**src/rtl/life_grid_engine_if.sv**
```systemverilog
// Control and status bundle for life_grid_engine: run/step/load controls in,
// grid state and generation status out.
interface life_grid_engine_if #(
    parameter int ROWS  = 5,
    parameter int COLS  = 5,
    parameter int GEN_W = 16
);
    localparam int N = ROWS * COLS;

    logic             run;
    logic             step_req;
    logic             load;
    logic [N-1:0]     init_cells;
    logic [N-1:0]     cells;
    logic [GEN_W-1:0] generation;
    logic             step_done;
    logic             stable;
    logic             extinct;
    logic [1:0]       mode;

    // Controller side: owns the pattern source and run controls.
    modport master (
        output run, step_req, load, init_cells,
        input  cells, generation, step_done, stable, extinct, mode
    );

    // Engine side.
    modport slave (
        input  run, step_req, load, init_cells,
        output cells, generation, step_done, stable, extinct, mode
    );
endinterface

```
**src/rtl/life_grid_engine.sv**
```systemverilog
// Parametrised Game-of-Life core (B3/S23) with step divider, run/pause/step/load
// control and auto-halt. Define LIFE_TOROIDAL_EN for wrapping edges; default is a dead border.
module life_grid_engine #(
    parameter int ROWS      = 5,
    parameter int COLS      = 5,
    parameter int TICK_DIV  = 8388608,
    parameter int GEN_W     = 16,
    parameter int AUTO_HALT = 1
) (
    input  logic             clk,
    input  logic             rst,
    life_grid_engine_if.slave bus
);
    localparam int N      = ROWS * COLS;
    localparam int TICK_W = (TICK_DIV > 1) ? $clog2(TICK_DIV) : 1;
    localparam logic [TICK_W-1:0] TICK_MAX = TICK_W'(TICK_DIV - 1);

    typedef enum logic [1:0] {
        PAUSED  = 2'd0,
        RUNNING = 2'd1,
        HALTED  = 2'd2
    } mode_e;

    generate
        if (ROWS < 3 || COLS < 3 || TICK_DIV < 1) begin : g_param_err
            $error("life_grid_engine: ROWS and COLS must be >= 3 and TICK_DIV >= 1");
        end
    endgenerate

    mode_e              state_q, state_d;
    logic [N-1:0]       cells_q;
    logic [N-1:0]       next_cells;
    logic [GEN_W-1:0]   gen_q;
    logic [TICK_W-1:0]  tick_q;
    logic               step_q;
    logic               step_done_q;
    logic               stable_q;
    logic               step_edge;
    logic               tick_hit;
    logic               step_commit;
    logic               next_quiet;

    // Next-generation logic: one neighbour counter per cell, fed only from cells_q.
    generate
        for (genvar r = 0; r < ROWS; r++) begin : g_row
            for (genvar c = 0; c < COLS; c++) begin : g_col
                logic [8:0] nb;
                logic [3:0] cnt;

                for (genvar dr = 0; dr < 3; dr++) begin : g_dr
                    for (genvar dc = 0; dc < 3; dc++) begin : g_dc
                        localparam int NR = r + dr - 1;
                        localparam int NC = c + dc - 1;
                        if (dr == 1 && dc == 1) begin : g_self
                            assign nb[3*dr+dc] = 1'b0;
                        end else begin : g_nb
`ifdef LIFE_TOROIDAL_EN
                            localparam int WR = (NR + ROWS) % ROWS;
                            localparam int WC = (NC + COLS) % COLS;
                            assign nb[3*dr+dc] = cells_q[COLS*WR + WC];
`else
                            if (NR >= 0 && NR < ROWS && NC >= 0 && NC < COLS) begin : g_in
                                assign nb[3*dr+dc] = cells_q[COLS*NR + NC];
                            end else begin : g_border
                                assign nb[3*dr+dc] = 1'b0;
                            end
`endif
                        end
                    end
                end

                // NOTE: combinational blocks assign a default before any conditional update so no latch is inferred.
                always_comb begin
                    cnt = '0;
                    for (int k = 0; k < 9; k++) begin
                        cnt = cnt + {3'b000, nb[k]};
                    end
                end

                assign next_cells[COLS*r + c] = (cnt == 4'd3) | (cells_q[COLS*r + c] & (cnt == 4'd2));
            end
        end
    endgenerate

    assign step_edge  = bus.step_req & ~step_q;
    assign tick_hit   = (tick_q == TICK_MAX);
    assign next_quiet = (next_cells == cells_q) || (next_cells == '0);

    // NOTE: clocked state uses non-blocking assignments so every register samples pre-edge values.
    always_ff @(posedge clk) begin
        if (rst) begin
            state_q <= PAUSED;
        end else begin
            state_q <= state_d;
        end
    end

    always_comb begin
        state_d = state_q;
        if (bus.load) begin
            state_d = PAUSED;
        end else begin
            case (state_q)
                PAUSED: begin
                    if (bus.run) state_d = RUNNING;
                end
                RUNNING: begin
                    if (!bus.run) begin
                        state_d = PAUSED;
                    end else if (tick_hit && (AUTO_HALT != 0) && next_quiet) begin
                        state_d = HALTED;
                    end
                end
                HALTED: begin
                    if (!bus.run) state_d = PAUSED;
                end
                default: state_d = PAUSED;
            endcase
        end
    end

    // A step is either a single-step edge while paused or a divider hit while running; load discards it.
    always_comb begin
        step_commit = 1'b0;
        if (!bus.load) begin
            case (state_q)
                PAUSED:  step_commit = step_edge;
                RUNNING: step_commit = bus.run && tick_hit;
                default: step_commit = 1'b0;
            endcase
        end
    end

    // NOTE: the cell array is a flat register file that must come out of reset empty, so it is reset like any other state.
    always_ff @(posedge clk) begin
        if (rst) begin
            cells_q     <= '0;
            gen_q       <= '0;
            stable_q    <= 1'b0;
            tick_q      <= '0;
            step_q      <= 1'b0;
            step_done_q <= 1'b0;
        end else begin
            step_q      <= bus.step_req;
            step_done_q <= step_commit;

            if (bus.load) begin
                cells_q  <= bus.init_cells;
                gen_q    <= '0;
                stable_q <= 1'b0;
                tick_q   <= '0;
            end else begin
                if (step_commit) begin
                    cells_q  <= next_cells;
                    gen_q    <= (gen_q == '1) ? gen_q : gen_q + GEN_W'(1);
                    stable_q <= (next_cells == cells_q);
                end
                // Counter only advances while staying in RUNNING, so it is 0 on every entry.
                if (state_q == RUNNING && state_d == RUNNING) begin
                    tick_q <= tick_hit ? '0 : tick_q + TICK_W'(1);
                end else begin
                    tick_q <= '0;
                end
            end
        end
    end

    assign bus.cells      = cells_q;
    assign bus.generation = gen_q;
    assign bus.step_done  = step_done_q;
    assign bus.stable     = stable_q;
    assign bus.extinct    = (cells_q == '0);
    assign bus.mode       = state_q;

endmodule

```
**src/flat_wrapper.sv**
```systemverilog
// flat-port wrapper written by rule: the top's interface ports become plain ports
module life_grid_engine_flat 
#(
    parameter int ROWS      = 5,
    parameter int COLS      = 5,
    parameter int TICK_DIV  = 8388608,
    parameter int GEN_W     = 16,
    parameter int AUTO_HALT = 1
)
  (clk, rst, bus_run, bus_step_req, bus_load, bus_init_cells, bus_cells, bus_generation, bus_step_done, bus_stable, bus_extinct, bus_mode);
  life_grid_engine_if #(.ROWS(ROWS), .COLS(COLS), .GEN_W(GEN_W)) bus_i ();
  input  logic clk;
  input  logic rst;
  input wire logic [$bits(bus_i.run)-1:0] bus_run;
  input wire logic [$bits(bus_i.step_req)-1:0] bus_step_req;
  input wire logic [$bits(bus_i.load)-1:0] bus_load;
  input wire logic [$bits(bus_i.init_cells)-1:0] bus_init_cells;
  output wire logic [$bits(bus_i.cells)-1:0] bus_cells;
  output wire logic [$bits(bus_i.generation)-1:0] bus_generation;
  output wire logic [$bits(bus_i.step_done)-1:0] bus_step_done;
  output wire logic [$bits(bus_i.stable)-1:0] bus_stable;
  output wire logic [$bits(bus_i.extinct)-1:0] bus_extinct;
  output wire logic [$bits(bus_i.mode)-1:0] bus_mode;
  assign bus_i.run = bus_run;
  assign bus_i.step_req = bus_step_req;
  assign bus_i.load = bus_load;
  assign bus_i.init_cells = bus_init_cells;
  assign bus_cells = bus_i.cells;
  assign bus_generation = bus_i.generation;
  assign bus_step_done = bus_i.step_done;
  assign bus_stable = bus_i.stable;
  assign bus_extinct = bus_i.extinct;
  assign bus_mode = bus_i.mode;
  life_grid_engine #(.ROWS(ROWS), .COLS(COLS), .TICK_DIV(TICK_DIV), .GEN_W(GEN_W), .AUTO_HALT(AUTO_HALT)) u_core (.clk(clk), .rst(rst), .bus(bus_i));
endmodule
```
**config.mk**
```make
export PLATFORM = asap7
export DESIGN_NAME = life_grid_engine_flat
export DESIGN_NICKNAME = d
export VERILOG_FILES = /design/src/rtl/life_grid_engine_if.sv /design/src/rtl/life_grid_engine.sv /design/src/flat_wrapper.sv
export SDC_FILE = /design/constraint.sdc
export NUM_CORES = 1
export LEC_CHECK = 0
export BUFFER_PORTS_ARGS = -buffer_cell BUFx2_ASAP7_75t_R
export CAP_MARGIN = 20
export CORE_MARGIN = 2
export CORE_UTILIZATION = 44
export CORNER = TC
export DETAILED_ROUTE_END_ITERATION = 8
export GPL_TIMING_DRIVEN = 0
export PLACE_DENSITY = 0.74
export SLEW_MARGIN = 10
export SYNTH_ARGS = -nofsm -noshare
export SYNTH_HDL_FRONTEND = slang
export SYNTH_SLANG_ARGS = --single-unit
export TNS_END_PERCENT = 10
```
**constraint.sdc**
```tcl
# times in ps, capacitances in fF
create_clock -name clk -period 580 [get_ports clk]
set_input_delay 116 -clock clk [delete_from_list [all_inputs] [get_ports clk]]
set_output_delay 116 -clock clk [all_outputs]
set_load 1 [all_outputs]
```
==> results.json, run 1 <==
{
  "worstPathArrival_ps": 633,
  "leakagePower_nw": 98.5,
  "root_buffer": "BUFx4",
  "seq_area_sq_um": 20.3,
  "synth_area_sq_um": 97.0,
  "synth_ff_type": "DFFHQNx1",
  "syn-num-nets": 884,
  "max_slew_margin_pct": 57.3,
  "fin_crit_sh_pct": 99.8,
  "n_antenna_cell": 0,
  "startpoint": "u_core.bus.cells[7]",
  "synth.top_cells.by_area": "DFFHQNx1 21%, FAx1 8.2%, NAND2x1 5.9%",
  "async_flop_share_pct": 0,
  "endpoint_kind": "register",
  "antenna_left": 0,
  "vias_per_cell": 7.93,
  "wl_microns": 2650,
  "drive_above_1_share_pct": 42.6,
  "cap_violations": 0,
  "path_clk_slew_ps": 29,
  "fmax_mhz": 1730,
  "cts.sinks": 69,
  "dp_hpwl_microns": 2000,
  "grt_max_degree": 18,
  "grt_pass1_wl_microns": 3970,
  "vdd_drop_max_v": 0.00164,
  "combPwrFrac_pct": 56.1,
  "yosysTopAreaCell": "DFFHQNx1",
  "chipWidth_microns": 18.8,
  "stdcell_count": 1049,
  "clk_latency_ps": 67,
  "ys.warnings.count": 1,
  "grt_pass1_vias": 7321,
  "period_needed_ps": 579,
  "report.final.slew_viol_count": 0,
  "die_area_sq_um": 355,
  "core_area_sq_um": 215,
  "n_fill_cell": 1159,
  "dp_cells": 997,
  "io_pins": 76,
  "r2r-end": "u_core.bus.mode[1]",
  "synth_cell_type_count": 41,
  "cts_buffer_depth": 2,
  "synth_cells": 815,
  "crit_type": "register to register",
  "reg2reg_from": "u_core.bus.cells[7]",
  "row_count": 54,
  "io_buffer_count": 74,
  "worstMarginPinSlew_ps": 137,
  "gp_congestion": 0.654,
  "initial_core_util_pct": 45.1,
  "drc": 0,
  "r2r_setup_slack_ps": 1,
  "num-nets-final": 1005,
  "cp.required_ps": 635,
  "finalPower_mw": 0.612,
  "crit_fanout": 8,
  "clkPwrFrac_pct": 19.0,
  "firstDrtPassIters": 4,
  "vias": 8317,
  "ys_seq_area_share_pct": 20.8,
  "place_ws_ps": -54.9,
  "yosysMostFrequentCell": "INVx1",
  "grt_overflow_total": 0,
  "gr-usage-all-layers_pct": 8.66,
  "power.density_nw_per_um2": 5430,
  "start_kind": "register",
  "wl_per_cell_microns": 2.53,
  "status": "finished clean",
  "synth_top_area_share_pct": 20.8,
  "switching_share_pct": 40.4,
  "power_switching_mw": 0.247,
  "hold_viol_final": 0,
  "syn2layout_area_growth_pct": 16.1,
  "r2r_cells": 14,
  "dieHeight_microns": 18.8,
  "multi_input_area_sq_um": 69.5,
  "ys_seq_elements": 69,
  "seqPwrFrac_pct": 24.9,
  "skew_ps": 5.27,
  "fin_ws_ps": 1.43,
  "htreeDepth": 3,
  "hold_path.class": "register to register",
  "final-setup-viol-count": 0,
  "drt_iter0_drc": 216,
  "cts_buffers": 9,
  "p_int_mw": 0.364,
  "rsz0062_at_grt": "yes",
  "synth_commonest_cells": "94 x INVx1, 69 x DFFHQNx1, 65 x NAND2x1, 49 x OR3x1, 47 x BUFx2",
  "syn_avg_cell_area_sq_um": 0.119,
  "cts_tree": "built",
  "worstSetupEndpoint": "u_core.bus.mode[1]"
}
registers in the layout (all words and copies together) (netlist names):
register and cells:
u_core.bus.generation 16, u_core.step_q 1, u_core.bus.stable 1, u_core.bus.cells 25, u_core.bus.mode 2, u_core.bus.step_done 1
u_core.tick_q 23
per-stage QoR:
| stage | TNS (ps) | hold WS, ps | area [sq um] | utilization [%] |
|---|---|---|---|---|
| CTS | 0 | 63.9 | 111 | 51.7 |
| floorplan | -9.66 | 62.6 | 97.7 | - |
| detailed placement | -150 | 65.0 | 106 | 49.4 |
| global route | -17.0 | 63.3 | 113 | 52.4 |
| global placement | -140 | 63.9 | 106 | 49.4 |
| finish | 0 | 64.4 | 113 | 52.4 |
critical path, cell delays in order (launching register included):
cell,delay (ps)
DFFHQNx2,73
BUFx6f,26
INVx6,11
FAx1,38
BUFx3,25
XNOR2x2,37
FAx1,59
FAx1,61
AO22x1,32
OR4x1,28
AND5x1,42
AND5x1,37
AND5x1,43
AO33x2,32
AO21x1,16
power groups by stage:
stage | clock, mW | combinational (mW) | sequential [mW]
3_3_place_gp | 0 | 0.313 | 0.160
5_1_grt | 0.121 | 0.355 | 0.153
2_1_floorplan | 0 | 0.276 | 0.159
3_5_place_dp | 0 | 0.316 | 0.160
6_report | 0.116 | 0.343 | 0.153
4_1_cts | 0.116 | 0.333 | 0.152
cells by family (layout without fill, tap and decap cells):
family / after synthesis / count (layout) / share of synthesized area (%)
DFF: 69 / 69 / 20.8
buffers and inverters: 143 / 269 / 8.02
AOI/OAI and AO/OA: 168 / 168 / 20.2
adders and majority gates: 47 / 47 / 9.29
and+or+nand+nor: 333 / 333 / 32.6
xor gates and xnor gates: 55 / 55 / 9.10
metal layers:
metal  wire (microns)  up-vias  global-route usage [%]
M7                  0        -                       0
M5                 72        0                    1.95
M6                  0        0                       0
M2                911     4589                    19.2
M3               1290      651                    17.9
M4                372       70                    2.78
M1                  -     3007                       -
layout make-up:
class | count | share of cell area, %
Clock inverter | 6 | 0.751
Inverter | 94 | 4.04
Multi-Input combinational cell | 603 | 61.7
Sequential cell | 69 | 18.0
Timing Repair Buffer | 117 | 8.24
Tap cell | 108 | 2.80
Clock buffer | 10 | 1.20
Buffer | 42 | 3.25
cells in the final DEF, fill, tap and decap left out, types with 10 or more instances in the layout:
cell type,count
OR5x1,12
INVx1,84
BUFx2,105
XNOR2x2,31
DFFHQNx1,60
OR3x1,49
AND4x1,16
OA21x2,30
XOR2x2,24
AO21x1,34
FAx1,39
AND3x2,10
OR4x1,25
NOR2x1,24
OAI21x1,23
AOI21x1,16
OA211x2,25
AND5x1,11
BUFx3,44
AND3x1,40
OR2x2,25
NAND2x1,65
AND2x2,39
worst min path at each step:
stage                             from                   end  slack, ps  cells past startpoint
floorplan            u_core.tick_q[19]     u_core.tick_q[19]         63                      2
global placement     u_core.tick_q[19]     u_core.tick_q[19]         64                      2
detailed placement   u_core.tick_q[19]     u_core.tick_q[19]         65                      2
CTS                 bus_init_cells[10]  u_core.bus.cells[10]         64                      3
global route        bus_init_cells[10]  u_core.bus.cells[10]         63                      3
finish               u_core.tick_q[19]     u_core.tick_q[19]         64                      2
timing repair:
item / in CTS / in global routing
pin swaps: 10 / 12
resized for setup: 28 / 11
hold buffers: 0 / 0
endpoints found under the setup margin: 3 / 3
setup buffers: 27 / 16
Note: power is estimated with default switching activity, not from simulation.
==> inputs of run 2 (changes only) <==
clock period = 480 ps   (was 580 ps; I/O delays follow)
==> results.json, run 2 (same netlist as run 1, synthesis figures left out) <==
{
  "drt_iter0_drc": 241,
  "dp_cells": 997,
  "period_needed_ps": 570,
  "vias_per_cell": 7.82,
  "layout_commonest_cell": "BUFx2",
  "io_buffer_count": 74,
  "report.final.slew_viol_count": 0,
  "cts_buffers": 9,
  "largest_reg_flops": 25,
  "hold_path.class": "input pin to register",
  "cts_buffer_depth": 2,
  "antenna_left": 0,
  "core_area_sq_um": 215,
  "n_antenna_cell": 0,
  "hold_viol_final": 0,
  "path_cells": "BUFx6f -> INVx5 -> FAx1 -> BUFx3 -> XNOR2x2 -> FAx1 -> FAx1 -> AO22x1 -> OR4x1 -> AND5x1 -> AND5x1 -> AND5x1 -> AO33x2 -> AO21x1",
  "num-nets-final": 1011,
  "vdd_drop_max_v": 0.00202,
  "leakagePower_nw": 101,
  "path_clk_slew_ps": 29,
  "drc": 0,
  "grt_max_degree": 15,
  "vias": 8255,
  "gp_congestion": 0.654,
  "finalCoreUtilization_pct": 52.9,
  "syn2layout_area_growth_pct": 17.4,
  "gr-usage-all-layers_pct": 8.74,
  "slowest_delay_ps": 72,
  "die_area_sq_um": 355,
  "firstDrtPassIters": 4,
  "grt_pass1_wl_microns": 4000,
  "cp_top_family": "adder cells",
  "endpoint_kind": "register",
  "place_area_sq_um": 106,
  "grt_pass1_vias": 7335,
  "wl_microns": 2670,
  "crit_fanout": 3,
  "hold_buffers": 0,
  "skew_ps": 5.11,
  "power.density_nw_per_um2": 6550,
  "root_buffer": "BUFx4",
  "fmax_mhz": 1760,
  "wl_per_cell_microns": 2.53,
  "worstPathArrival_ps": 624,
  "final_cell_mix": "102 x BUFx2, 83 x INVx1, 65 x NAND2x1, 59 x DFFHQNx1, 49 x OR3x1",
  "n_fill_cell": 1151,
  "r2r_setup_slack_ps": -90,
  "crit_type": "register to register",
  "cp.required_ps": 535,
  "chipWidth_microns": 18.8,
  "max_slew_margin_pct": 57.6,
  "io_pins": 76,
  "cts_tree": "built",
  "violations": "setup timing",
  "crit_buf_inv": 3,
  "dp_hpwl_microns": 2000,
  "clk_latency_ps": 67,
  "cp_slowest_cell": "DFFHQNx2",
  "fin_ws_ps": -89.7,
  "row_count": 54,
  "status": "finished with violations",
  "grt_overflow_total": 0,
  "cts.sinks": 69,
  "worstMarginPinSlew_ps": 136,
  "stdcell_count": 1055,
  "fin_area_sq_um": 114,
  "cap_violations": 0,
  "fin_crit_sh_pct": 119,
  "rsz0062_at_grt": "yes",
  "start_kind": "register",
  "dieHeight_microns": 18.8,
  "drive_above_1_share_pct": 43.4,
  "htreeDepth": 3,
  "final-setup-viol-count": 8,
  "initial_core_util_pct": 45.1
}
-- run 2: changes by cell type in the layout (fill, tap and decap cells not counted), moves of 2 or more --
cell,before,now
BUFx4f,1,3
BUFx2,105,102
BUFx3,44,46
INVx5,0,2
BUFx6f,9,13
INVx6,5,3
-- run 2: stage by stage --
step                      setup TNS, ps  worst slack, ps  hold WS (ps)  power [mW]
after detailed placement           -802             -155          65.0       0.575
after global placement             -770             -152          63.9       0.572
final                              -332            -89.7          44.6       0.745
after CTS                          -302            -83.1          43.9       0.737
after global routing               -423             -100          43.3       0.767
after floorplan                    -389             -107          62.6       0.525
-- run 2: metal layers --
layer  track usage, %  up-vias  wire length (microns)
M6                  0        0                      2
M5               1.87        3                     70
M7                  0        -                      0
M3               18.1      656                   1320
M2               19.3     4502                    905
M4               2.88       77                    371
M1                  -     3017                      -
-- run 2: timing repair --
action	in CTS	in global routing
pin swaps	21	14
resized for setup	53	9
setup endpoints to repair	14	11
setup buffers	35	8
-- run 2: worst register-to-register path, stage delays in order, from the launching register on --
cell and delay (ps):
DFFHQNx2 72, BUFx6f 26, INVx5 9, FAx1 38, BUFx3 25, XNOR2x2 37, FAx1 59, FAx1 61
AO22x1 32, OR4x1 27, AND5x1 43, AND5x1 37, AND5x1 43, AO33x2 32, AO21x1 16
-- run 2: path summary, 6_finish.rpt --
kind / startpoint / endpoint / cells past startpoint
min reg2reg: u_core.tick_q[19] / u_core.tick_q[19] / 2
max reg2reg: u_core.bus.cells[7] / u_core.bus.mode[1] / 14
min: bus_init_cells[10] / u_core.bus.cells[10] / 3
max: u_core.bus.cells[7] / u_core.bus.mode[1] / 14
-- run 2: layout make-up --
type	instances	area, sq um	share of cell area [%]
Tap cell	108	3.15	2.77
Buffer	48	4.67	4.10
Multi-Input combinational cell	603	69.7	61.2
Clock buffer	10	1.36	1.19
Timing Repair Buffer	117	9.30	8.17
Clock inverter	6	0.846	0.743
Sequential cell	69	20.3	17.8
Inverter	94	4.55	4.00
-- run 2: where the power goes --
part	internal (mW)	leakage [nW]	switching (mW)	total [mW]
registers	0.176	15.8	0.00689	0.183
clock network	0.0626	2.58	0.0771	0.140
logic	0.207	82.3	0.215	0.422
==> inputs of run 3 (changes only) <==
BUFFER_PORTS_ARGS = -buffer_cell BUFx3_ASAP7_75t_R   (was -buffer_cell BUFx2_ASAP7_75t_R)
GPL_TIMING_DRIVEN = unset   (was 0)
==> results.json, run 3 (same netlist as run 1, synthesis figures left out) <==
{
  "num-nets-final": 1009,
  "worstMarginPinSlew_ps": 160,
  "leakagePower_nw": 102,
  "power.density_nw_per_um2": 6560,
  "vias": 8116,
  "clk_latency_ps": 67,
  "finalPower_mw": 0.746,
  "firstDrtPassIters": 6,
  "wl_m2_microns": 879,
  "hold_buffers": 0,
  "r2r_setup_slack_ps": -60,
  "fin_area_sq_um": 114,
  "skew_ps": 4.94,
  "cts_buffers": 9,
  "cp.required_ps": 534,
  "rsz0062_at_grt": "yes",
  "layout_commonest_cell": "BUFx3",
  "initial_core_util_pct": 45.1,
  "die_area_sq_um": 355,
  "worstPathArrival_ps": 594,
  "cts.sinks": 69,
  "chipWidth_microns": 18.8,
  "period_needed_ps": 540,
  "grt_pass1_vias": 7259,
  "wl_m4_microns": 293,
  "cts_tree": "built",
  "grt_max_degree": 33,
  "cap_violations": 0,
  "dp_hpwl_microns": 1920,
  "gr-usage-all-layers_pct": 8.21,
  "htreeDepth": 3,
  "finalCoreUtilization_pct": 52.9,
  "syn2layout_area_growth_pct": 17.2,
  "endpoint_kind": "register",
  "grt_overflow_total": 0,
  "n_antenna_cell": 0,
  "start_kind": "register",
  "stdcell_count": 1053,
  "grt_pass1_wl_microns": 3810,
  "core_area_sq_um": 215,
  "row_count": 54,
  "max_slew_margin_pct": 50.0,
  "io_pins": 76,
  "vdd_drop_max_v": 0.00171,
  "report.final.slew_viol_count": 0,
  "place_area_sq_um": 111,
  "drc": 0,
  "dieHeight_microns": 18.8,
  "violations": "setup timing",
  "path_clk_slew_ps": 29,
  "status": "finished with violations",
  "tns_ps": -180,
  "cts_buffer_depth": 2,
  "io_buffer_count": 75,
  "hold_path.class": "input pin to register",
  "fmax_mhz": 1850,
  "hold_ws_ps": 44.3,
  "hold_viol_final": 0,
  "antenna_left": 0,
  "crit_fanout": 3,
  "largest_reg_flops": 25,
  "route.m3.wl_microns": 1220,
  "vias_per_cell": 7.71,
  "final-setup-viol-count": 6,
  "final_cell_mix": "158 x BUFx3, 87 x INVx1, 67 x DFFHQNx1, 65 x NAND2x1, 49 x OR3x1",
  "fin_crit_sh_pct": 113,
  "wl_microns": 2470,
  "fin_ws_ps": -60.0,
  "root_buffer": "BUFx4",
  "place_ws_ps": -82.2,
  "gp_congestion": 0.624,
  "drive_above_1_share_pct": 41.7,
  "crit_type": "register to register",
  "dp_cells": 1031,
  "drt_iter0_drc": 233,
  "wl_per_cell_microns": 2.34
}
[run 3: worst paths after layout]
check / start / end / cells after the start
setup / recovery: u_core.bus.cells[6] / u_core.bus.mode[1] / 13
hold / removal: rst / u_core.bus.cells[10] / 2
setup reg to reg: u_core.bus.cells[6] / u_core.bus.mode[1] / 13
hold reg to reg: u_core.tick_q[19] / u_core.tick_q[19] / 2
[run 3: routing by layer]
layer  GRT usage [%]  share of wire [%]
M2              18.5                 36
M3              16.9                 49
M4              2.28                 12
M5              1.92                2.9
M6                 0               0.12
M7                 0                  0
[run 3: what timing repair did]
action / 4_1_cts / 5_1_grt
pin swaps: 11 / 2
setup buffers: 6 / 0
resized for setup: 2 / 1
setup endpoints to repair: 6 / 6
[run 3: layout make-up]
type	count	area, sq um
fillers	1154	101
multi-input cells	603	69.2
flip-flops and latches	69	20.1
repair buffers	163	14.6
inverters	94	4.34
well taps	108	3.15
clock buffers	10	1.36
clock inverters	6	0.846
[run 3: critical path: stages, from the launching register on]
cell,delay (ps)
DFFHQNx2,78
INVx8,12
FAx1,37
BUFx3,25
XNOR2x2,37
FAx1,52
FAx1,60
AO22x1,28
OR4x1,27
AND5x1,42
AND5x1,37
AND5x1,41
AO33x2,32
AO21x1,17
[run 3: power by group]
part           internal (mW)  switching [mW]
clock                 0.0626          0.0770
sequential             0.176         0.00604
combinational          0.213           0.211
total                  0.451           0.295
